The PDK used here is IHP SG13G2 with a modified .lib file: the timing, capacitance and power values were changed, while the .lef, .gds and wire RC files are unchanged. All results below are for the modified .lib, and differ from what the original PDK gives.

## src/rtl/gcd_ctrl_if.sv

```systemverilog
`default_nettype none
// ============================================================================
// Module      : gcd_ctrl_if
// Description : Handshake, comparator-flag and datapath-control bundle
//               between the GCD requester/datapath and gcd_ctrl.
// Revision    : 1.0
// ============================================================================
interface gcd_ctrl_if #(
    parameter int CNT_W = 16
) ();
    logic             start;
    logic             a_gt_b;
    logic             a_eq_b;
    logic             a_lt_b;
    logic             a_sel;
    logic             b_sel;
    logic             a_ld;
    logic             b_ld;
    logic             output_en;
    logic             busy;
    logic             done;
    logic             err;
    logic [CNT_W-1:0] iter_count;

    modport master (
        output start, a_gt_b, a_eq_b, a_lt_b,
        input  a_sel, b_sel, a_ld, b_ld, output_en, busy, done, err, iter_count
    );

    modport slave (
        input  start, a_gt_b, a_eq_b, a_lt_b,
        output a_sel, b_sel, a_ld, b_ld, output_en, busy, done, err, iter_count
    );
endinterface
`default_nettype wire

```

## src/rtl/gcd_ctrl.sv

```systemverilog
`default_nettype none
// ============================================================================
// Module      : gcd_ctrl
// Description : Sequencer for the GCD subtract-and-compare datapath.
//               Optional watchdog enabled by macro GCD_TIMEOUT_EN.
// Revision    : 1.0
// ============================================================================
module gcd_ctrl #(
    parameter int          CNT_W    = 16,
    parameter int unsigned MAX_ITER = 32'h0000_FFFF
) (
    input  wire logic clk,
    input  wire logic rst,
    gcd_ctrl_if.slave bus
);

    typedef enum logic [1:0] {
        ST_IDLE = 2'd0,
        ST_LOAD = 2'd1,
        ST_RUN  = 2'd2,
        ST_DONE = 2'd3
    } state_t;

    if (64'(MAX_ITER) > ((64'd1 << CNT_W) - 64'd1)) begin : g_bad_max_iter
        $error("MAX_ITER does not fit in iter_count");
    end

    state_t           r_state;
    state_t           w_state_nxt;
    logic [CNT_W-1:0] r_iter;
    logic             r_err;

    logic w_a_sel, w_b_sel, w_a_ld, w_b_ld, w_output_en;
    logic w_busy, w_done, w_err;
    logic w_iter_clr, w_iter_inc, w_err_set;
    logic w_flags_ok, w_timeout;

    assign w_flags_ok = ({bus.a_gt_b, bus.a_eq_b, bus.a_lt_b} == 3'b100) ||
                        ({bus.a_gt_b, bus.a_eq_b, bus.a_lt_b} == 3'b010) ||
                        ({bus.a_gt_b, bus.a_eq_b, bus.a_lt_b} == 3'b001);

`ifdef GCD_TIMEOUT_EN
    assign w_timeout = (r_iter == MAX_ITER[CNT_W-1:0]) && !bus.a_eq_b;
`else
    assign w_timeout = 1'b0;
`endif

    always_comb begin
        w_state_nxt = r_state;
        w_a_sel     = 1'b0;
        w_b_sel     = 1'b0;
        w_a_ld      = 1'b0;
        w_b_ld      = 1'b0;
        w_output_en = 1'b0;
        w_busy      = 1'b0;
        w_done      = 1'b0;
        w_err       = 1'b0;
        w_iter_clr  = 1'b0;
        w_iter_inc  = 1'b0;
        w_err_set   = 1'b0;
        case (r_state)
            ST_IDLE: begin
                if (bus.start) begin
                    w_state_nxt = ST_LOAD;
                end
            end
            ST_LOAD: begin
                w_a_sel     = 1'b1;
                w_b_sel     = 1'b1;
                w_a_ld      = 1'b1;
                w_b_ld      = 1'b1;
                w_busy      = 1'b1;
                w_iter_clr  = 1'b1;
                w_state_nxt = ST_RUN;
            end
            ST_RUN: begin
                w_busy = 1'b1;
                // Malformed flags or watchdog expiry abort with no register updates
                if (!w_flags_ok || w_timeout) begin
                    w_err_set   = 1'b1;
                    w_state_nxt = ST_DONE;
                end else if (bus.a_eq_b) begin
                    w_output_en = 1'b1;
                    w_state_nxt = ST_DONE;
                end else if (bus.a_gt_b) begin
                    w_a_ld     = 1'b1;
                    w_iter_inc = 1'b1;
                end else begin
                    w_b_ld     = 1'b1;
                    w_iter_inc = 1'b1;
                end
            end
            ST_DONE: begin
                w_done      = 1'b1;
                w_err       = r_err;
                w_state_nxt = ST_IDLE;
            end
            default: begin
                w_state_nxt = ST_IDLE;
            end
        endcase
    end

    always_ff @(posedge clk) begin
        if (rst) begin
            r_state <= ST_IDLE;
            r_iter  <= '0;
            r_err   <= 1'b0;
        end else begin
            r_state <= w_state_nxt;
            if (w_iter_clr) begin
                r_iter <= '0;
            end else if (w_iter_inc && (r_iter != {CNT_W{1'b1}})) begin
                r_iter <= r_iter + {{(CNT_W-1){1'b0}}, 1'b1};
            end
            if (w_err_set) begin
                r_err <= 1'b1;
            end else if (r_state == ST_DONE) begin
                r_err <= 1'b0;
            end
        end
    end

    assign bus.a_sel      = w_a_sel;
    assign bus.b_sel      = w_b_sel;
    assign bus.a_ld       = w_a_ld;
    assign bus.b_ld       = w_b_ld;
    assign bus.output_en  = w_output_en;
    assign bus.busy       = w_busy;
    assign bus.done       = w_done;
    assign bus.err        = w_err;
    assign bus.iter_count = r_iter;

endmodule
`default_nettype wire

```

## src/flat_wrapper.sv

```systemverilog
// flat-port wrapper written by rule: the top's interface ports become plain ports
module gcd_ctrl_flat 
#(
    parameter int          CNT_W    = 16,
    parameter int unsigned MAX_ITER = 32'h0000_FFFF
)
  (clk, rst, bus_start, bus_a_gt_b, bus_a_eq_b, bus_a_lt_b, bus_a_sel, bus_b_sel, bus_a_ld, bus_b_ld, bus_output_en, bus_busy, bus_done, bus_err, bus_iter_count);
  gcd_ctrl_if #(.CNT_W(CNT_W)) bus_i ();
  input  wire logic clk;
  input  wire logic rst;
  input wire logic [$bits(bus_i.start)-1:0] bus_start;
  input wire logic [$bits(bus_i.a_gt_b)-1:0] bus_a_gt_b;
  input wire logic [$bits(bus_i.a_eq_b)-1:0] bus_a_eq_b;
  input wire logic [$bits(bus_i.a_lt_b)-1:0] bus_a_lt_b;
  output wire logic [$bits(bus_i.a_sel)-1:0] bus_a_sel;
  output wire logic [$bits(bus_i.b_sel)-1:0] bus_b_sel;
  output wire logic [$bits(bus_i.a_ld)-1:0] bus_a_ld;
  output wire logic [$bits(bus_i.b_ld)-1:0] bus_b_ld;
  output wire logic [$bits(bus_i.output_en)-1:0] bus_output_en;
  output wire logic [$bits(bus_i.busy)-1:0] bus_busy;
  output wire logic [$bits(bus_i.done)-1:0] bus_done;
  output wire logic [$bits(bus_i.err)-1:0] bus_err;
  output wire logic [$bits(bus_i.iter_count)-1:0] bus_iter_count;
  assign bus_i.start = bus_start;
  assign bus_i.a_gt_b = bus_a_gt_b;
  assign bus_i.a_eq_b = bus_a_eq_b;
  assign bus_i.a_lt_b = bus_a_lt_b;
  assign bus_a_sel = bus_i.a_sel;
  assign bus_b_sel = bus_i.b_sel;
  assign bus_a_ld = bus_i.a_ld;
  assign bus_b_ld = bus_i.b_ld;
  assign bus_output_en = bus_i.output_en;
  assign bus_busy = bus_i.busy;
  assign bus_done = bus_i.done;
  assign bus_err = bus_i.err;
  assign bus_iter_count = bus_i.iter_count;
  gcd_ctrl #(.CNT_W(CNT_W), .MAX_ITER(MAX_ITER)) u_core (.clk(clk), .rst(rst), .bus(bus_i));
endmodule
```

## config.mk

```make
export PLATFORM = ihp-sg13g2
export DESIGN_NAME = gcd_ctrl_flat
export DESIGN_NICKNAME = d
export VERILOG_FILES = /design/src/rtl/gcd_ctrl_if.sv /design/src/rtl/gcd_ctrl.sv /design/src/flat_wrapper.sv
export SDC_FILE = /design/constraint.sdc
export NUM_CORES = 1
export LEC_CHECK = 0
export ABC_AREA = 1
export ABC_CLOCK_PERIOD_IN_PS = 1200
export BUFFER_PORTS_ARGS = -buffer_cell sg13g2_buf_4
export CORE_ASPECT_RATIO = 1.25
export CORE_MARGIN = 22
export CORE_UTILIZATION = 30
export DETAILED_ROUTE_END_ITERATION = 12
export LIB_FILES = /design/modified/sg13g2_stdcell_typ_1p20V_25C.lib
export PLACE_DENSITY = 0.51
export SLEW_MARGIN = 5
export SYNTH_ARGS = -nofsm -noshare
export SYNTH_HDL_FRONTEND = slang
export SYNTH_SLANG_ARGS = --single-unit
```

## constraint.sdc

```tcl
create_clock -name clk -period 1.2 [get_ports clk]
set_input_delay 0.36 -clock clk [delete_from_list [all_inputs] [get_ports clk]]
set_output_delay 0.36 -clock clk [all_outputs]
set_load 0.01 [all_outputs]
```

## ihp-sg13g2_excerpts/config.mk

```make
# Some lines of ihp-sg13g2/config.mk
# The design's config.mk overrides what is set with ?=.
export DONT_USE_CELLS += \
sg13g2_lgcp_1 \
sg13g2_sighold \
sg13g2_slgcp_1 \
sg13g2_dfrbp_2
export CORE_MARGIN ?= 17.5
export PLACE_DENSITY ?= 0.65
export MIN_ROUTING_LAYER    ?= Metal2
export MAX_ROUTING_LAYER    ?= Metal5
```

## ihp-sg13g2_excerpts/tech.lef

```lef
# Some lines of ihp-sg13g2/lef/sg13g2_tech.lef
LAYER Metal1
  TYPE ROUTING ;
  DIRECTION HORIZONTAL ;
  PITCH 0.42 ;
  WIDTH 0.16 ;
END Metal1
LAYER Metal2
  TYPE ROUTING ;
  DIRECTION VERTICAL ;
  PITCH 0.48 ;
  WIDTH 0.20 ;
END Metal2
LAYER Metal3
  TYPE ROUTING ;
  DIRECTION HORIZONTAL ;
  PITCH 0.42 ;
  WIDTH 0.20 ;
END Metal3
LAYER Metal4
  TYPE ROUTING ;
  DIRECTION VERTICAL ;
  PITCH 0.48 ;
  WIDTH 0.20 ;
END Metal4
LAYER Metal5
  TYPE ROUTING ;
  DIRECTION HORIZONTAL ;
  PITCH 0.42 ;
  WIDTH 0.20 ;
END Metal5
# Some lines of ihp-sg13g2/lef/sg13g2_stdcell.lef
SITE CoreSite
  CLASS CORE ;
  SIZE 0.48 BY 3.78 ;
END CoreSite
```

## ihp-sg13g2_excerpts/setRC.tcl

```tcl
# Some lines of ihp-sg13g2/setRC.tcl
# Resistance in kohm and capacitance in pF, per um of wire. Final timing uses extracted values instead.
set_layer_rc -layer Metal2 -resistance 2.53519E-03 -capacitance 1.69121E-04
set_layer_rc -layer Metal3 -resistance 1.54329E-03 -capacitance 1.82832E-04
set_layer_rc -layer Metal4 -resistance 6.31424E-04 -capacitance 1.66454E-04
set_layer_rc -layer Metal5 -resistance 6.84051E-04 -capacitance 8.57431E-05
set_wire_rc -signal -resistance 2.07259E-03 -capacitance 1.73072E-04
set_wire_rc -clock -resistance 2.48603E-03 -capacitance 1.44812E-04
```

## ihp-sg13g2_excerpts/modified/cells.lib

```liberty
/* Modified .lib (not the original IHP SG13G2 values) */
/* Excerpt of the modified library that the flow read. Cells: for some kinds of gate, the type with
   the most instances after synthesis of the first run. Some cells of the worst setup path after
   layout of the first run are included. Some of that path's arcs have their delay table, with only
   the index points near the path's slews and loads. Further tables are examples, with their first
   few index points only. Everything else is left out. */
/* /design/modified/sg13g2_stdcell_typ_1p20V_25C.lib (modified) */
library (sg13g2_stdcell_typ_1p20V_25C) {
  delay_model : table_lookup;
  capacitive_load_unit (1,pf);
  leakage_power_unit : "1pW";
  time_unit : "1ns";
  voltage_unit : "1V";
  nom_voltage : 1.2;
  power_lut_template (POWER_7x7ds1) {
    variable_1 : input_transition_time;
    variable_2 : total_output_net_capacitance;
  }
  lu_table_template (TIMING_DELAY_7x7ds1) {
    variable_1 : input_net_transition;
    variable_2 : total_output_net_capacitance;
  }
  power_lut_template (passive_POWER_7x1ds1) {
    variable_1 : input_transition_time;
  }
  cell (sg13g2_a21oi_1) {
    area : 9.072;
    cell_leakage_power : 219.796;
    pin (Y) {
      direction : "output";
      function : "!((A1*A2)+B1)";
      max_capacitance : 0.3;
      timing () {
        related_pin : "A1";
        timing_sense : negative_unate;
        timing_type : combinational;
        cell_rise (TIMING_DELAY_7x7ds1) {
          index_1 ("0.0186, 0.0966, 0.174");
          index_2 ("0.001, 0.0234, 0.039");
          values ( \
            "0.0281461, 0.107222, 0.161242", \
            "0.0435887, 0.126697, 0.180971", \
            "0.052042, 0.143071, 0.198036" \
          );
        }
      }
      internal_power () {
        related_pin : "B1";
        rise_power (POWER_7x7ds1) {
          index_1 ("0.0186, 0.0966, 0.174");
          index_2 ("0.001, 0.0234, 0.039");
          values ( \
            "0.00255754, 0.00306783, 0.00302076", \
            "0.00248975, 0.00278401, 0.00283879", \
            "0.00266538, 0.00269671, 0.00276457" \
          );
        }
      }
    }
    pin (A1) {
      direction : "input";
      capacitance : 0.00274267;
      rise_capacitance : 0.00271719;
      fall_capacitance : 0.00276815;
    }
    pin (A2) {
      direction : "input";
      capacitance : 0.00277504;
      rise_capacitance : 0.0028172;
      fall_capacitance : 0.00273288;
    }
    pin (B1) {
      direction : "input";
      capacitance : 0.00261924;
      rise_capacitance : 0.00268341;
      fall_capacitance : 0.00255509;
    }
  }
  cell (sg13g2_buf_1) {
    area : 7.2576;
    cell_leakage_power : 119.142;
    pin (X) {
      direction : "output";
      function : "A";
      max_capacitance : 0.3;
    }
    pin (A) {
      direction : "input";
      capacitance : 0.00183335;
      rise_capacitance : 0.00185711;
      fall_capacitance : 0.00180958;
    }
  }
  cell (sg13g2_buf_4) {
    area : 14.5152;
    pin (X) {
      direction : "output";
      function : "A";
      max_capacitance : 1.2;
      timing () {
        related_pin : "A";
        timing_sense : positive_unate;
        timing_type : combinational;
        cell_rise (TIMING_DELAY_7x7ds1) {
          index_1 ("0.0186, 0.0966");
          index_2 ("0.001, 0.0936");
          values ( \
            "0.0403917, 0.083489", \
            "0.0641603, 0.107932" \
          );
        }
      }
    }
    pin (A) {
      direction : "input";
      capacitance : 0.00299874;
      rise_capacitance : 0.00312595;
      fall_capacitance : 0.00287154;
    }
  }
  cell (sg13g2_dfrbpq_1) {
    area : 48.9888;
    cell_leakage_power : 1112.92;
    pin (Q) {
      direction : "output";
      function : "IQ";
      max_capacitance : 0.3;
      timing () {
        related_pin : "CLK";
        timing_sense : non_unate;
        timing_type : rising_edge;
        cell_rise (TIMING_DELAY_7x7ds1) {
          index_1 ("0.0186, 0.0966, 0.174");
          index_2 ("0.001, 0.0234");
          values ( \
            "0.110982, 0.157305", \
            "0.137657, 0.184388", \
            "0.155882, 0.202527" \
          );
        }
      }
    }
    pin (CLK) {
      direction : "input";
      capacitance : 0.0026035;
      rise_capacitance : 0.00279119;
      fall_capacitance : 0.00238453;
      internal_power () {
        rise_power (passive_POWER_7x1ds1) {
          index_1 ("0.0186, 0.0966, 0.174");
          values ( \
            "0.0138085, 0.0133256, 0.0133586" \
          );
        }
      }
    }
    pin (D) {
      direction : "input";
      capacitance : 0.00133444;
      rise_capacitance : 0.00132496;
      fall_capacitance : 0.00134394;
    }
    pin (RESET_B) {
      direction : "input";
      capacitance : 0.00478146;
      rise_capacitance : 0.00479079;
      fall_capacitance : 0.00477368;
    }
    ff (IQ,IQN) {
      clear : "RESET_B'";
      clocked_on : "CLK";
      next_state : "D";
    }
  }
  cell (sg13g2_inv_1) {
    area : 5.4432;
    cell_leakage_power : 97.0249;
    pin (Y) {
      direction : "output";
      function : "!(A)";
      max_capacitance : 0.3;
      timing () {
        related_pin : "A";
        timing_sense : negative_unate;
        timing_type : combinational;
        cell_fall (TIMING_DELAY_7x7ds1) {
          index_1 ("0.0186, 0.0966, 0.174");
          index_2 ("0.001, 0.0234");
          values ( \
            "0.0113338, 0.0411245", \
            "0.02262, 0.0671745", \
            "0.0287319, 0.0865801" \
          );
        }
      }
      internal_power () {
        related_pin : "A";
        rise_power (POWER_7x7ds1) {
          index_1 ("0.0186, 0.0966");
          index_2 ("0.001, 0.0234");
          values ( \
            "0.00245976, 0.0031631", \
            "0.00245903, 0.00277158" \
          );
        }
      }
    }
    pin (A) {
      direction : "input";
      capacitance : 0.00252336;
      rise_capacitance : 0.0025689;
      fall_capacitance : 0.00247782;
    }
  }
  cell (sg13g2_nand2_1) {
    area : 7.2576;
    cell_leakage_power : 113.744;
    pin (Y) {
      direction : "output";
      function : "!(A*B)";
      max_capacitance : 0.3;
      timing () {
        related_pin : "A";
        timing_sense : negative_unate;
        timing_type : combinational;
        cell_rise (TIMING_DELAY_7x7ds1) {
          index_1 ("0.0186, 0.0966");
          index_2 ("0.001, 0.0234");
          values ( \
            "0.0190831, 0.0729627", \
            "0.0367127, 0.108791" \
          );
        }
      }
    }
    pin (A) {
      direction : "input";
      capacitance : 0.00239532;
      rise_capacitance : 0.00242994;
      fall_capacitance : 0.0023607;
    }
    pin (B) {
      direction : "input";
      capacitance : 0.00247184;
      rise_capacitance : 0.0025697;
      fall_capacitance : 0.00237397;
    }
  }
  cell (sg13g2_nor2_1) {
    area : 7.2576;
    cell_leakage_power : 161.701;
    pin (Y) {
      direction : "output";
      function : "!(A+B)";
      max_capacitance : 0.3;
    }
    pin (A) {
      direction : "input";
      capacitance : 0.00212848;
      rise_capacitance : 0.00210853;
      fall_capacitance : 0.00214843;
    }
    pin (B) {
      direction : "input";
      capacitance : 0.00204334;
      rise_capacitance : 0.00209494;
      fall_capacitance : 0.00199174;
    }
  }
  cell (sg13g2_nor3_1) {
    area : 9.072;
    pin (Y) {
      direction : "output";
      function : "!(A+B+C)";
      max_capacitance : 0.3;
      timing () {
        related_pin : "C";
        timing_sense : negative_unate;
        timing_type : combinational;
        cell_rise (TIMING_DELAY_7x7ds1) {
          index_1 ("0.0186, 0.0966");
          index_2 ("0.001, 0.0234");
          values ( \
            "0.0516718, 0.240549", \
            "0.0751323, 0.268201" \
          );
        }
      }
    }
    pin (A) {
      direction : "input";
      capacitance : 0.00210769;
      rise_capacitance : 0.00207909;
      fall_capacitance : 0.00213627;
    }
    pin (B) {
      direction : "input";
      capacitance : 0.00211558;
      rise_capacitance : 0.00210885;
      fall_capacitance : 0.00212232;
    }
    pin (C) {
      direction : "input";
      capacitance : 0.00202913;
      rise_capacitance : 0.00208333;
      fall_capacitance : 0.00197494;
    }
  }
  cell (sg13g2_or4_1) {
    area : 14.5152;
    cell_leakage_power : 157.618;
    pin (X) {
      direction : "output";
      function : "(A+B+C+D)";
      max_capacitance : 0.3;
      timing () {
        related_pin : "A";
        timing_sense : positive_unate;
        timing_type : combinational;
        cell_rise (TIMING_DELAY_7x7ds1) {
          index_1 ("0.0186, 0.0966");
          index_2 ("0.001, 0.0234");
          values ( \
            "0.035126, 0.0713393", \
            "0.0575276, 0.0936614" \
          );
        }
      }
    }
    pin (A) {
      direction : "input";
      capacitance : 0.00181149;
      rise_capacitance : 0.00182071;
      fall_capacitance : 0.00180228;
    }
    pin (B) {
      direction : "input";
      capacitance : 0.001748;
      rise_capacitance : 0.00177257;
      fall_capacitance : 0.00172344;
    }
    pin (C) {
      direction : "input";
      capacitance : 0.00172507;
      rise_capacitance : 0.00176076;
      fall_capacitance : 0.00168939;
    }
    pin (D) {
      direction : "input";
      capacitance : 0.0016676;
      rise_capacitance : 0.0017406;
      fall_capacitance : 0.00159461;
    }
  }
  cell (sg13g2_tiehi) {
    area : 7.2576;
    cell_leakage_power : 72.002;
    pin (L_HI) {
      direction : "output";
      function : "1";
    }
  }
  cell (sg13g2_xnor2_1) {
    area : 14.5152;
    cell_leakage_power : 319.418;
    pin (Y) {
      direction : "output";
      function : "!(A^B)";
      max_capacitance : 0.3;
      timing () {
        related_pin : "A";
        timing_sense : non_unate;
        timing_type : combinational;
        cell_rise (TIMING_DELAY_7x7ds1) {
          index_1 ("0.0186, 0.0966, 0.174");
          index_2 ("0.001, 0.0234, 0.039");
          values ( \
            "0.042429, 0.145404, 0.215551", \
            "0.0639115, 0.170495, 0.240926", \
            "0.0772568, 0.192166, 0.263206" \
          );
        }
      }
    }
    pin (A) {
      direction : "input";
      capacitance : 0.00432878;
      rise_capacitance : 0.00435433;
      fall_capacitance : 0.00430322;
    }
    pin (B) {
      direction : "input";
      capacitance : 0.003918;
      rise_capacitance : 0.0039344;
      fall_capacitance : 0.0039016;
    }
  }
}
```

The following results are with the modified .lib, not the original.
## Cells and area after synthesis of the first run, for the excerpt's cell types

Cells by type:

| library cell | count | total area (µm²) |
|---|---|---|
| inv_1 | 42 | 228.6 |
| a21oi_1 | 29 | 263.1 |
| nor2_1 | 21 | 152.4 |
| dfrbpq_1 | 19 | 930.8 |
| nand2_1 | 7 | 50.8 |
| or4_1 | 3 | 43.5 |
| nor3_1 | 2 | 18.1 |
| buf_1 | 2 | 14.5 |
| buf_4 | 1 | 14.5 |
| xnor2_1 | 1 | 14.5 |
| tiehi | 1 | 7.3 |
| types not in the excerpt (13) | 24 | 264.9 |
| total | 152 | 2003.1 |

## Worst setup path after layout of the first run, arc by arc

With extracted wires. A load is pins plus wire; the timer also models wire resistance, so a delay can differ from the table's value at that load.

- Path kind: input-to-output
- Input arrival: 0.3600 ns

Arcs:

| library cell | arc | edges | input wire delay (ns) | input transition (ns) | load capacitance (pF) | arc delay (ns) | output arrival (ns) |
|---|---|---|---|---|---|---|---|
| buf_4 | A->X | rise->rise | 0.0000 | 0.0001 | 0.0031 | 0.0357 | 0.3958 |
| inv_1 | A->Y | rise->fall | 0.0000 | 0.0116 | 0.0109 | 0.0228 | 0.4186 |
| nor3_1 | C->Y | fall->rise | 0.0001 | 0.0212 | 0.0047 | 0.0838 | 0.5026 |
| inv_1 | A->Y | rise->fall | 0.0000 | 0.0897 | 0.0088 | 0.0366 | 0.5392 |
| a21oi_1 | A1->Y | fall->rise | 0.0001 | 0.0258 | 0.0046 | 0.0423 | 0.5816 |
| buf_4 | A->X | rise->rise | 0.0000 | 0.0442 | 0.0157 | 0.0550 | 0.6366 |

- Arrival time: 0.6369 ns
- Data required time: 0.8400 ns
- Path slack: 0.2031 ns

The following results are with the modified .lib, not the original.
==> results, run 1 <==
- The post-route netlist has 22.33% of its cells at a drive strength greater than 1.
- The H-tree generated during clock tree synthesis spans 2 levels.
- For the finished layout, the period the worst path requires is 0.9969 ns.
- The worst hold path begins at u_core.bus.iter_count[3].
- The slowest stage of the critical path is the sg13g2_nor3_1 cell.
- Entering global routing, the biggest net connects 9 pins.
- The count of vias placed by the detailed router is 988.
- After the first detailed-routing iteration, the DRC count stood at 35.
- The worst setup path is captured at a primary output.
- Buffers inserted during clock tree synthesis total 5.
- The startpoint of the worst register-to-register path is u_core.bus.iter_count[0].
- After technology mapping, the gate count stands at 152.
- The first global-routing pass estimated 6156 um of wire.
- The cell area that synthesis handed to floorplanning was 2003 sq um.
- For this run, design rule violations remaining after detail routing come to 0.
- After synthesis, the netlist uses 24 different library cells.
- For this run the aggregate overflow at the end of global routing stands at 0.
- From synthesis to final layout, the design area changed by 31.34%.
- The routed length on Metal3 is 1717 um.
- Overall power consumption after layout is estimated at 1.611 mW.
- The power per cell area is 612.2 nW/um^2.
- In the final design database the tool counted 213 nets.
- The number of antenna violations at the first check in global routing is 0.
- The run finished with clean final reports.
- The final estimated routing congestion in global placement is 0.5606.
- The final HPWL from detailed placement is 3126 um.
- The final setup violation count is 0.
- The later pin in the worst-skew pair is clocked with a latency of 0.10 ns.
- The worst hold slack is 0.2005 ns.
- The setup TNS is 0 ns.
- In the global route stage, overall resource usage came out at 3.597%.
- The placeable core area is 6343 sq um.
- VDD sags by at most 3798 uV.
- Leaving out fill and tap cells, the most frequent cell in the layout is sg13g2_inv_1.
- The kind of critical path is in -> out.
- The depth of the worst register-to-register path is 10.
- The launch point of the critical path is bus_a_gt_b.
- The quantity of I/O buffers inserted on ports is 29.
- The initialized floorplan defines 23 standard-cell rows.
- The number of routed nets with antenna violations is 0.
- For this run, the number of Yosys warnings is 1.
- The post-synthesis average cell area is 13.18 sq um.
- The number of inserted filler cells in the final layout is 432.
- In the finished design, the share of the clock period the worst path needs comes to 83.08%.
- The number of hold violations in the final report was 0.
- The max-fanout violation count came to 0.
- The register bit total from synthesis is 19.
- The share of the Yosys chip area taken by registers is 46.47%.
- The first detailed-routing pass ran for 4 iterations.
- The number of antenna repair diodes is 0.
- The clock root buffer is sg13g2_buf_4.
- The total number of tap cells is 0.
- The maximum count of clock buffers along a single path is 2.
- The delay contributed by the slowest stage of the critical path is 0.08 ns.
- The nature of the critical path startpoint is an input pin.
- The tightest min-delay check is of the reg -> reg type.
- The number of max-slew violations in the final report is 0.
- The area enclosed by the die boundary is 15850 sq um.
- After clock tree synthesis, the repair step resized 0 gates.
- The number of buffers added for setup after CTS is 0.
- The worst max-slew margin expressed relative to the limit is 93.32%.
- Of all nets on the critical path, the largest fanout is 3.
- After clock tree synthesis, the flow added hold-fix buffers numbering 0.
- The maximum clock rate is 1003 MHz.
- The clock net in this run drives a total of 19 sinks.
- The routed length per placed instance is 17.96 um.
- The slew at the pin closest to its max-slew limit is 0.1675 ns.
- For this configuration, the core starts out at a cell density of 31.58%.
- Along the worst hold path, the cell count comes to 2.
- The via count of the first global-routing pass is 1081.
- The register area is 930.8 sq um.
- The Metal2 wire length is 1972 um.
- The horizontal die dimension is 117.1 um.
- For the worst setup path, the data arrival time is 0.64 ns.
- The clock-pin slew of the registers on the worst-case setup and hold paths is 0.02 ns.
- STA puts the critical path data required time at 0.84 ns.
- Max-cap violations in this run came to 0.
- The maximum clock skew at final layout is 0.001579 ns.
- The mean number of vias per cell is 4.796.
- The routed design has 3699 um of wire.
- Traced cell by cell, the critical path runs through buf_4 -> inv_1 -> nor3_1 -> inv_1 -> a21oi_1 -> buf_4.
- Once layout is complete, the utilization of the core stands at 41.48%.
- The clock tree from TritonCTS is built.
- Setup repair after global routing left no endpoint under its margin.
- The routed design uses 10 um of Metal4 wire.
- The analysis attributes to cell leakage a power of 307.4 nW.
- For this design the top-level I/O count stands at 30.
- The footprint of the multi-input gates is 798.3 sq um.
- The height of the die is 135.4 um.
- In the layout the commonest cells are 43 x sg13g2_inv_1, 34 x sg13g2_buf_4, 29 x sg13g2_a21oi_1.
[per-layer routing]
layer	track usage [%]	vias to the layer above	part of all wire (%)
Metal5	0	-	0
Metal4	0	0	0.27
Metal3	6.126	2	46
Metal2	8.594	417	53
Metal1	-	569	-
[sequential cells by signal, summed over array words and instances (netlist names)]
| name | cells |
|---|---|
| u_core.bus.iter_count | 16 |
| u_core.r_state | 2 |
| u_core.r_err | 1 |
[cell usage after synthesis]
| library cell | count | share of area, % |
|---|---|---|
| sg13g2_nor2_1 | 21 | 7.6 |
| sg13g2_nor2b_2 | 1 | 0.63 |
| sg13g2_nand4_1 | 2 | 1.1 |
| sg13g2_dfrbpq_1 | 19 | 46 |
| sg13g2_buf_4 | 1 | 0.72 |
| sg13g2_nor2_2 | 8 | 4.3 |
| sg13g2_a21oi_2 | 1 | 0.72 |
| sg13g2_buf_2 | 1 | 0.45 |
| sg13g2_nand3b_1 | 2 | 1.3 |
| sg13g2_nand3_1 | 1 | 0.45 |
| sg13g2_nor4_1 | 1 | 0.54 |
| sg13g2_nor3_2 | 1 | 0.82 |
| sg13g2_a21oi_1 | 29 | 13 |
| sg13g2_nand2b_1 | 2 | 0.91 |
| sg13g2_buf_1 | 2 | 0.72 |
| sg13g2_a22oi_1 | 1 | 0.54 |
| sg13g2_xnor2_1 | 1 | 0.72 |
| sg13g2_or4_1 | 3 | 2.2 |
| sg13g2_nor3_1 | 2 | 0.91 |
| sg13g2_nand2_2 | 1 | 0.54 |
| sg13g2_nand2_1 | 7 | 2.5 |
| sg13g2_tiehi | 1 | 0.36 |
| sg13g2_nor2b_1 | 2 | 0.91 |
| sg13g2_inv_1 | 42 | 11 |
[final cells by class]
| type | count | share of cell area (%) |
|---|---|---|
| clock buffer | 5 | 2.759 |
| clock inverter | 1 | 0.2069 |
| inverter | 42 | 8.690 |
| multi-input combinational | 86 | 30.34 |
| sequential | 19 | 35.38 |
| tie | 19 | 5.241 |
| timing repair buffer | 34 | 17.38 |
[metrics by stage]
stage	cell area [sq um]	setup slack (ns)	std cells
CTS	2631	0.1960	206
detailed placement	2553	0.1004	200
finish	2631	0.2031	206
floorplan	2134	0.2975	170
global placement	2553	0.1694	200
global route	2631	0.1315	206
[worst max-delay path, delay by kind of cell]
kind,cells,cell delay [ns]
AND/OR/NAND/NOR,1,0.08
AO/OA/AOI/OAI,1,0.04
buffers and inverters,4,0.15
[worst paths after layout]
path | slack (ns) | to
max | 0.20 | bus_a_ld
min reg2reg | 0.20 | u_core.bus.iter_count[3]
max reg2reg | 0.30 | u_core.bus.iter_count[4]
min | 0.20 | u_core.bus.iter_count[3]
[power by group]
group	switching, mW	internal, mW	total [mW]
Combinational	0.0531	0.0666	0.120
Clock	0.136	0.263	0.399
Sequential	0.00391	1.09	1.09
Total	0.193	1.42	1.61
[cell families after synthesis]
logic type             synth area share [%]
XOR/XNOR                             0.7247
other                                0.3623
flip-flops                            46.47
AO/OA/AOI/OAI                         14.40
AND/OR/NAND/NOR                       24.73
buffers and inverters                 13.32
No activity file was read; power rests on OpenSTA's default activity.
==> run 2, diff against run 1 <==
ABC_CLOCK_PERIOD_IN_PS = 1000   (was 1200)
clock period = 1 ns   (was 1.2 ns; I/O delays follow)
The following results are with the modified .lib, not the original.
==> run 2 against run 1 <==
Effect of this change:
- via count rose by 5.2%
- power increased by 20%
- combinational power is 22% higher
- first-iteration DRC count fell by 26%
- critical endpoint is now u_core.bus.iter_count[3]
==> results, run 2 (synthesis results as in run 1) <==
- The slew at the pin closest to its max-slew limit is 0.1551 ns (-0.01247 ns).
- The fraction of layout cells with a size suffix above 1 is 22.12% (-0.21 points).
- The endpoint kind of the worst setup timing path is a flip-flop.
- The total clock buffers created by CTS is 5 (unchanged).
- The path with the worst hold slack has its endpoint at u_core.bus.iter_count[1].
- The number of max-slew violations in the final report is 0 (unchanged).
- The total global-route track usage came to 3.643% (+0.046 points).
- The final estimated routing congestion in global placement was 0.5528 (-1.4%).
- The critical path data required time is 1.02 ns (+0.18 ns).
- The detailed-routed wire length on Metal4 came to 52 um (+420%).
- The area overhead of the layout relative to synthesis is 32.07%.
- The most common library cell in the layout ignoring fill and taps is sg13g2_inv_1.
- The post-CTS resize count is 0 (unchanged).
- The placeable core area is 6343 sq um (unchanged).
- The first-pass iteration count of the detailed router came to 4 (unchanged).
- The number of hold violations in the final report is 0 (unchanged).
- The overall overflow remaining after global route is 0 (unchanged).
- The peak supply drop is 9118 uV (+140%).
- The portion of the clock cycle consumed by the worst path in the final layout is 88.70%.
- The quantity of I/O buffers inserted on ports is 29 (unchanged).
- The horizontal die dimension is 117.1 um (unchanged).
- The footprint of the multi-input gates is 798.3 sq um (unchanged).
- The total number of tap cells is 0 (unchanged).
- The mean number of vias per cell came to 4.995 (+4.2%).
- The deepest level of the CTS H-tree is 2 (unchanged).
- The worst hold path belongs to the class reg -> reg.
- The clock latency of the later-clocked register in the worst-skew pair is 0.10 ns (about the same).
- The number of antenna violations at the first check in global routing is 0 (unchanged).
- The final cell utilization of the core is 41.70% (+0.23 points).
- The global-route wire length before repair is 6105 um (-0.83%).
- The Metal2 wire length was 1998 um (+1.3%).
- The I/O pin count is 30 (unchanged).
- The final critical-path required period is 0.8870 ns.
- The total wire length after detailed routing is 3854 um (+4.2%).
- The number of buffers inserted for hold repair after clock tree synthesis came to 0 (unchanged).
- The smallest setup slack after layout came to 0.1130 ns (-0.09006 ns).
- The count of vias placed by the detailed router is 1039 (+5.2%).
- The maximum clock skew at final layout came to 0.001938 ns (+0.0003585 ns).
- The maximum clock rate is 1127 MHz.
- The final setup violation count is 0 (unchanged).
- The initial core utilization came to 31.58% (unchanged).
- The flow ran to the end, and the final reports show no timing, DRC or antenna violations.
- Setup repair after global routing left no endpoint under its margin.
- The number of routed nets with antenna violations is 0 (unchanged).
- In the layout the commonest cells are 43 x sg13g2_inv_1, 34 x sg13g2_buf_4, 29 x sg13g2_a21oi_1.
- The via count of the first global-routing pass is 1002 (-7.3%).
- The hold path depth is 2 (unchanged).
- The register-to-register setup slack is 0.11 ns (-0.19 ns).
- The setup TNS came to 0 ns (unchanged).
- The number of buffers added for setup after CTS is 0 (unchanged).
- The flip-flop count of the largest register after layout is 16 (unchanged).
- The tree is rooted in a sg13g2_buf_4.
- The final HPWL from detailed placement is 3209 um (+2.7%).
- The number of antenna repair diodes was 0 (unchanged).
- The arrival time reported for the critical path endpoint is 0.90 ns (+0.26 ns).
- The number of nets in the layout was 215 (+0.94%).
- The startpoint identified for the worst register-to-register timing path is u_core.bus.iter_count[0].
- The worst hold path startpoint is u_core.bus.iter_count[1].
- The routed length on Metal3 is 1803 um (+5.0%).
- The biggest fanout along the worst timing path came to 7 (+4).
- The max-capacitance violation count is 0 (unchanged).
- The floorplan row count came to 23 (unchanged).
- The depth of the worst register-to-register path is 10 (unchanged).
- STA classifies the critical path startpoint as a flip-flop.
- The number of DRC violations after detailed routing is 0 (unchanged).
- TritonCTS built the clock tree.
- The kind of critical path is reg -> reg.
- The worst flop-to-flop path endpoint is u_core.bus.iter_count[3].
- The post-placement worst setup slack is 0.02468 ns (-0.07570 ns).
- The clock-pin slew of the registers on the worst-case setup and hold paths was 0.02 ns (about the same).
- The worst max-slew margin expressed relative to the limit came to 93.82% (+0.50 points).
- The leakage component of the power was 308.6 nW (+0.40%).
- The iteration-0 DRC count of the detailed router came to 26 (-26%).
- The register area is 930.8 sq um (unchanged).
- The area enclosed by the die boundary is 15850 sq um (unchanged).
- The height of the die is 135.4 um (unchanged).
- The max-fanout violation count is 0 (unchanged).
- The maximum count of clock buffers along a single path came to 2 (unchanged).
- The pin count of the biggest net entering global routing is 8 (-1).
- The number of sinks handled by clock tree synthesis was 19 (unchanged).
- The routed length per placed instance is 18.53 um (+3.2%).
- The number of inserted filler cells in the final layout was 425 (-1.6%).
- The power per cell area is 732.7 nW/um^2 (+20%).
==> run 2: cell types whose count changed in the layout (fill, tap and decap cells not counted), sizes merged <==
cell  change
buf       +2
==> run 2: layout make-up <==
class                           instances  area share, %
Sequential cell                        19          35.19
Multi-Input combinational cell         86          30.18
Timing Repair Buffer                   36          17.83
Inverter                               42          8.642
Tie cell                               19          5.213
Clock buffer                            5          2.743
Clock inverter                          1         0.2058
==> run 2: how the worst max path moves through the flow <==
stage / to / cells after the start / from
after floorplan: u_core.bus.iter_count[14] / 11 / bus_a_gt_b
after global routing: u_core.bus.iter_count[3] / 10 / u_core.bus.iter_count[0]
final: u_core.bus.iter_count[3] / 10 / u_core.bus.iter_count[0]
after CTS: u_core.bus.iter_count[3] / 10 / u_core.bus.iter_count[0]
after global placement: u_core.bus.iter_count[11] / 11 / bus_a_gt_b
after detailed placement: u_core.bus.iter_count[8] / 11 / bus_a_gt_b
==> run 2: metrics by stage <==
stage / hold slack (ns) / area [sq um] / power [mW] / std cells
final: 0.2020 / 2645 / 1.938 / 208
after global routing: 0.2162 / 2645 / 1.999 / 208
after CTS: 0.2051 / 2645 / 1.956 / 208
after detailed placement: 0.2008 / 2567 / 1.465 / 202
after global placement: 0.1965 / 2567 / 1.463 / 202
after floorplan: 0.1838 / 2134 / 1.391 / 170
==> run 2: metal layers <==
layer,GRT usage [%],vias to the layer above,part of all wire (%)
Metal5,0,-,0
Metal4,0,0,1.3
Metal3,5.947,10,47
Metal2,9.060,452,52
Metal1,-,577,-
==> run 2: critical path, stage by stage (launching register included) <==
cell	delay [ns]
sg13g2_dfrbpq_1	0.15
sg13g2_nand2_2	0.06
sg13g2_or4_1	0.09
sg13g2_or4_1	0.09
sg13g2_or4_1	0.09
sg13g2_nor2b_2	0.08
sg13g2_a21oi_2	0.06
sg13g2_buf_1	0.07
sg13g2_a21oi_1	0.04
sg13g2_inv_1	0.02
sg13g2_nor2_1	0.04
==> run 2: report_power, final <==
group / switching (mW) / internal, mW
clock: 0.167 / 0.316
sequential: 0.00395 / 1.30
combinational: 0.0641 / 0.0821
total: 0.235 / 1.70
==> run 3, diff against run 2 <==
--- a/config.mk
+++ b/config.mk
@@ -10,5 +10,5 @@
 export BUFFER_PORTS_ARGS = -buffer_cell sg13g2_buf_4
 export CORE_ASPECT_RATIO = 1.25
-export CORE_MARGIN = 22
+export CORE_MARGIN = 24
 export CORE_UTILIZATION = 30
 export DETAILED_ROUTE_END_ITERATION = 12
==> constraint.sdc (replaced) <==
create_clock -name clk -period 1 [get_ports clk]
set_input_delay 0.3 -clock clk [delete_from_list [all_inputs] [get_ports clk]]
set_output_delay 0.3 -clock clk [all_outputs]
set_load 0.05 [all_outputs]
The following results are with the modified .lib, not the original.
==> run 3 against run 2 <==
Effect of this change:
- die area increased by 6.5%
- hold slack improved by 0.0010 ns
- sequential cell count unchanged
- non-clock buffer count increased by 3
- design area increased by 1.2%
- clock power about the same
- utilization increased by 0.49 points
- final cell count increased by 1.4%
- sequential share of layout area decreased by 0.41 points
- highest routed layer unchanged
==> results, run 3 (synthesis results as in run 1) <==
- The worst setup path is launched from an input pin.
- The flip-flop count of the largest register after layout is 16 (unchanged).
- The first-pass iteration count of the detailed router is 4 (unchanged).
- The clock-pin slew of the registers on the worst-case setup and hold paths is 0.02 ns (about the same).
- The maximum clock rate came to 1125 MHz (-0.24%).
- The final setup violation count is 0 (unchanged).
- The global-route wire length before repair was 6199 um (+1.5%).
- The worst setup path is captured at a flip-flop.
- Setup repair after global routing left no endpoint under its margin.
- The delay contributed by the slowest stage of the critical path is 0.10 ns (-0.05 ns).
- The max-fanout violation count is 0 (unchanged).
- The placeable core area is 6343 sq um (unchanged).
- The post-placement worst setup slack is 0.003067 ns (-0.02161 ns).
- The dominant cell type by count on the critical path is sg13g2_inv_1.
- The power dissipated by switching net loads is 0.2662 mW (+13%).
- The overall overflow remaining after global route was 0 (unchanged).
- The clock root buffer is sg13g2_buf_4.
- Traced cell by cell, the critical path runs through buf_4 -> inv_1 -> nor3_1 -> inv_1 -> nand3_1 -> inv_1 -> nor3_2 -> inv_1 -> a21oi_2 -> buf_2 -> a21oi_1 -> nor2_1.
- The total wire length after detailed routing is 3913 um (+1.5%).
- The maximum count of clock buffers along a single path is 2 (unchanged).
- The number of antenna violations at the first check in global routing is 0 (unchanged).
- The horizontal die dimension was 121.1 um (+3.4%).
- The number of inserted filler cells in the final layout was 429 (+0.94%).
- The mean number of vias per cell is 4.806 (-3.8%).
- Relative to the synthesized area, the layout overhead comes to 33.61%.
- The slew at the pin closest to its max-slew limit is 0.1355 ns (-0.01952 ns).
- The I/O pin count is 30 (unchanged).
- The quantity of I/O buffers inserted on ports was 29 (unchanged).
- The count of vias placed by the detailed router came to 1014 (-2.4%).
- For this design, the slowest cell found on the critical path is sg13g2_nor3_2.
- The leakage component of the power is 305.4 nW (-1.0%).
- The setup path with the least slack is of type in -> reg.
- The height of the die is 139.4 um (+3.0%).
- The clock group share of total power is 24.6% (-0.3 points).
- The maximum clock skew at final layout was 0.002354 ns (+0.0004166 ns).
- The run finished with clean final reports.
- The number of max-slew violations in the final report is 0 (unchanged).
- The number of nets in the layout is 218 (+1.4%).
- The arrival time reported for the critical path endpoint is 0.91 ns (about the same).
- The detailed-routed wire length on Metal4 came to 45 um (-13%).
- The path class of the tightest hold or removal check is reg -> reg.
- The post-CTS resize count is 0 (unchanged).
- The pin count of the biggest net entering global routing is 9 (+1).
- The total number of tap cells is 0 (unchanged).
- The via count of the first global-routing pass is 999 (-0.30%).
- The area enclosed by the die boundary came to 16870 sq um (+6.5%).
- The biggest fanout along the worst timing path is 8 (+1).
- The floorplan row count is 23 (unchanged).
- The cell internal power dissipation is 1.704 mW (about the same).
- The number of routed nets with antenna violations is 0 (unchanged).
- The critical path data required time is 1.02 ns (about the same).
- The setup TNS is 0 ns (unchanged).
- The portion of the clock cycle consumed by the worst path in the final layout is 88.91% (+0.21 points).
- The total global-route track usage is 3.447% (-0.20 points).
- The number of hold violations in the final report is 0 (unchanged).
- The iteration-0 DRC count of the detailed router is 55 (+110%).
- The final estimated routing congestion in global placement is 0.4882 (-12%).
- The number of DRC violations after detailed routing is 0 (unchanged).
- The deepest level of the CTS H-tree is 2 (unchanged).
- The proportion of power drawn by flip-flops and latches is 66.5% (-1.0 points).
- Grouping stages by cell kind, the critical path spends the most delay in simple AND/OR/NAND/NOR gates.
- The library cells used most frequently in the layout, excluding fill and tap cells, are 43 x sg13g2_inv_1, 34 x sg13g2_buf_4, 29 x sg13g2_a21oi_1.
- The routed length per placed instance is 18.55 um (about the same).
- The Metal2 wire length is 2097 um (+5.0%).
- The share of total power in combinational logic came to 9.0% (+1.5 points).
- Leaving out fill and tap cells, the most frequent cell in the layout is sg13g2_inv_1.
- The initial core utilization is 31.58% (unchanged).
- The routed length on Metal3 came to 1770 um (-1.8%).
- The max-capacitance violation count is 0 (unchanged).
- The clock latency of the later-clocked register in the worst-skew pair is 0.10 ns (about the same).
- The final HPWL from detailed placement is 3288 um (+2.5%).
- The smallest setup slack after layout is 0.1109 ns (-0.002101 ns).
- The switching share of power was 13.51% (+1.4 points).
- The final critical-path required period is 0.8891 ns (+0.002101 ns).
- The number of antenna repair diodes was 0 (unchanged).
- The worst max-slew margin expressed relative to the limit is 94.59% (+0.78 points).
- TritonCTS built the clock tree.
- The power per cell area is 736.4 nW/um^2 (+0.50%).
- The total clock buffers created by CTS was 5 (unchanged).
- The peak supply drop is 5098 uV (-44%).
- The number of sinks handled by clock tree synthesis is 19 (unchanged).
- The fraction of layout cells with a size suffix above 1 is 23.22% (+1.1 points).
- The combined buffer and inverter count along the critical path is 6 (+4).
run 3: changes by cell type in the layout (fill, tap and decap cells not counted), sizes merged:
cell / change
buf: +3
run 3: final timing paths:
kind                                               start                  endpoint  slack (ns)  cells past startpoint
worst max-delay path                          bus_a_gt_b  u_core.bus.iter_count[4]        0.11                     12
worst min-delay path            u_core.bus.iter_count[3]  u_core.bus.iter_count[3]        0.20                      2
worst max register to register  u_core.bus.iter_count[0]  u_core.bus.iter_count[3]        0.12                     10
worst min register to register  u_core.bus.iter_count[3]  u_core.bus.iter_count[3]        0.20                      2
run 3: power by group through the flow:
| stage | Clock [mW] | Combinational (mW) | Sequential [mW] |
|---|---|---|---|
| detailed placement | 0 | 0.177 | 1.32 |
| global route | 0.546 | 0.193 | 1.31 |
| finish | 0.484 | 0.177 | 1.31 |
| floorplan | 0 | 0.105 | 1.32 |
| global placement | 0 | 0.178 | 1.32 |
| CTS | 0.505 | 0.178 | 1.31 |
run 3: final cells by class:
class,count,area (sq um),share of cell area (%)
flip-flops and latches,19,930.8,34.78
multi-input cells,86,805.6,30.10
repair buffers,39,495.3,18.51
inverters,42,228.6,8.542
tie cells,19,137.9,5.153
clock buffers,5,72.58,2.712
clock inverters,1,5.443,0.2034
run 3: what timing repair did:
action,4_1_cts,5_1_grt
setup buffers,0,2
setup endpoints to repair,0,1
hold buffers,0,0
run 3: layer usage:
metal   GRT usage (%)  up-vias  share of wire, %
Metal5              0        -                 0
Metal1              -      581                 -
Metal3          5.820        9                45
Metal4              0        0               1.2
Metal2          8.183      424                54
run 3: worst min-delay path, stage by stage (launching register included):
cell	delay, ns
sg13g2_dfrbpq_1	0.13
sg13g2_a21oi_1	0.02
sg13g2_nor2_1	0.03
run 3: stage by stage:
step	hold WS (ns)	cells	utilization, %	instance area [sq um]	total power [mW]
floorplan	0.1838	170	-	2141	1.422
global placement	0.1988	203	40.73	2584	1.496
detailed placement	0.1997	203	40.73	2584	1.496
CTS	0.2050	209	41.96	2662	1.993
global route	0.2187	211	42.19	2676	2.049
finish	0.2030	211	42.19	2676	1.971
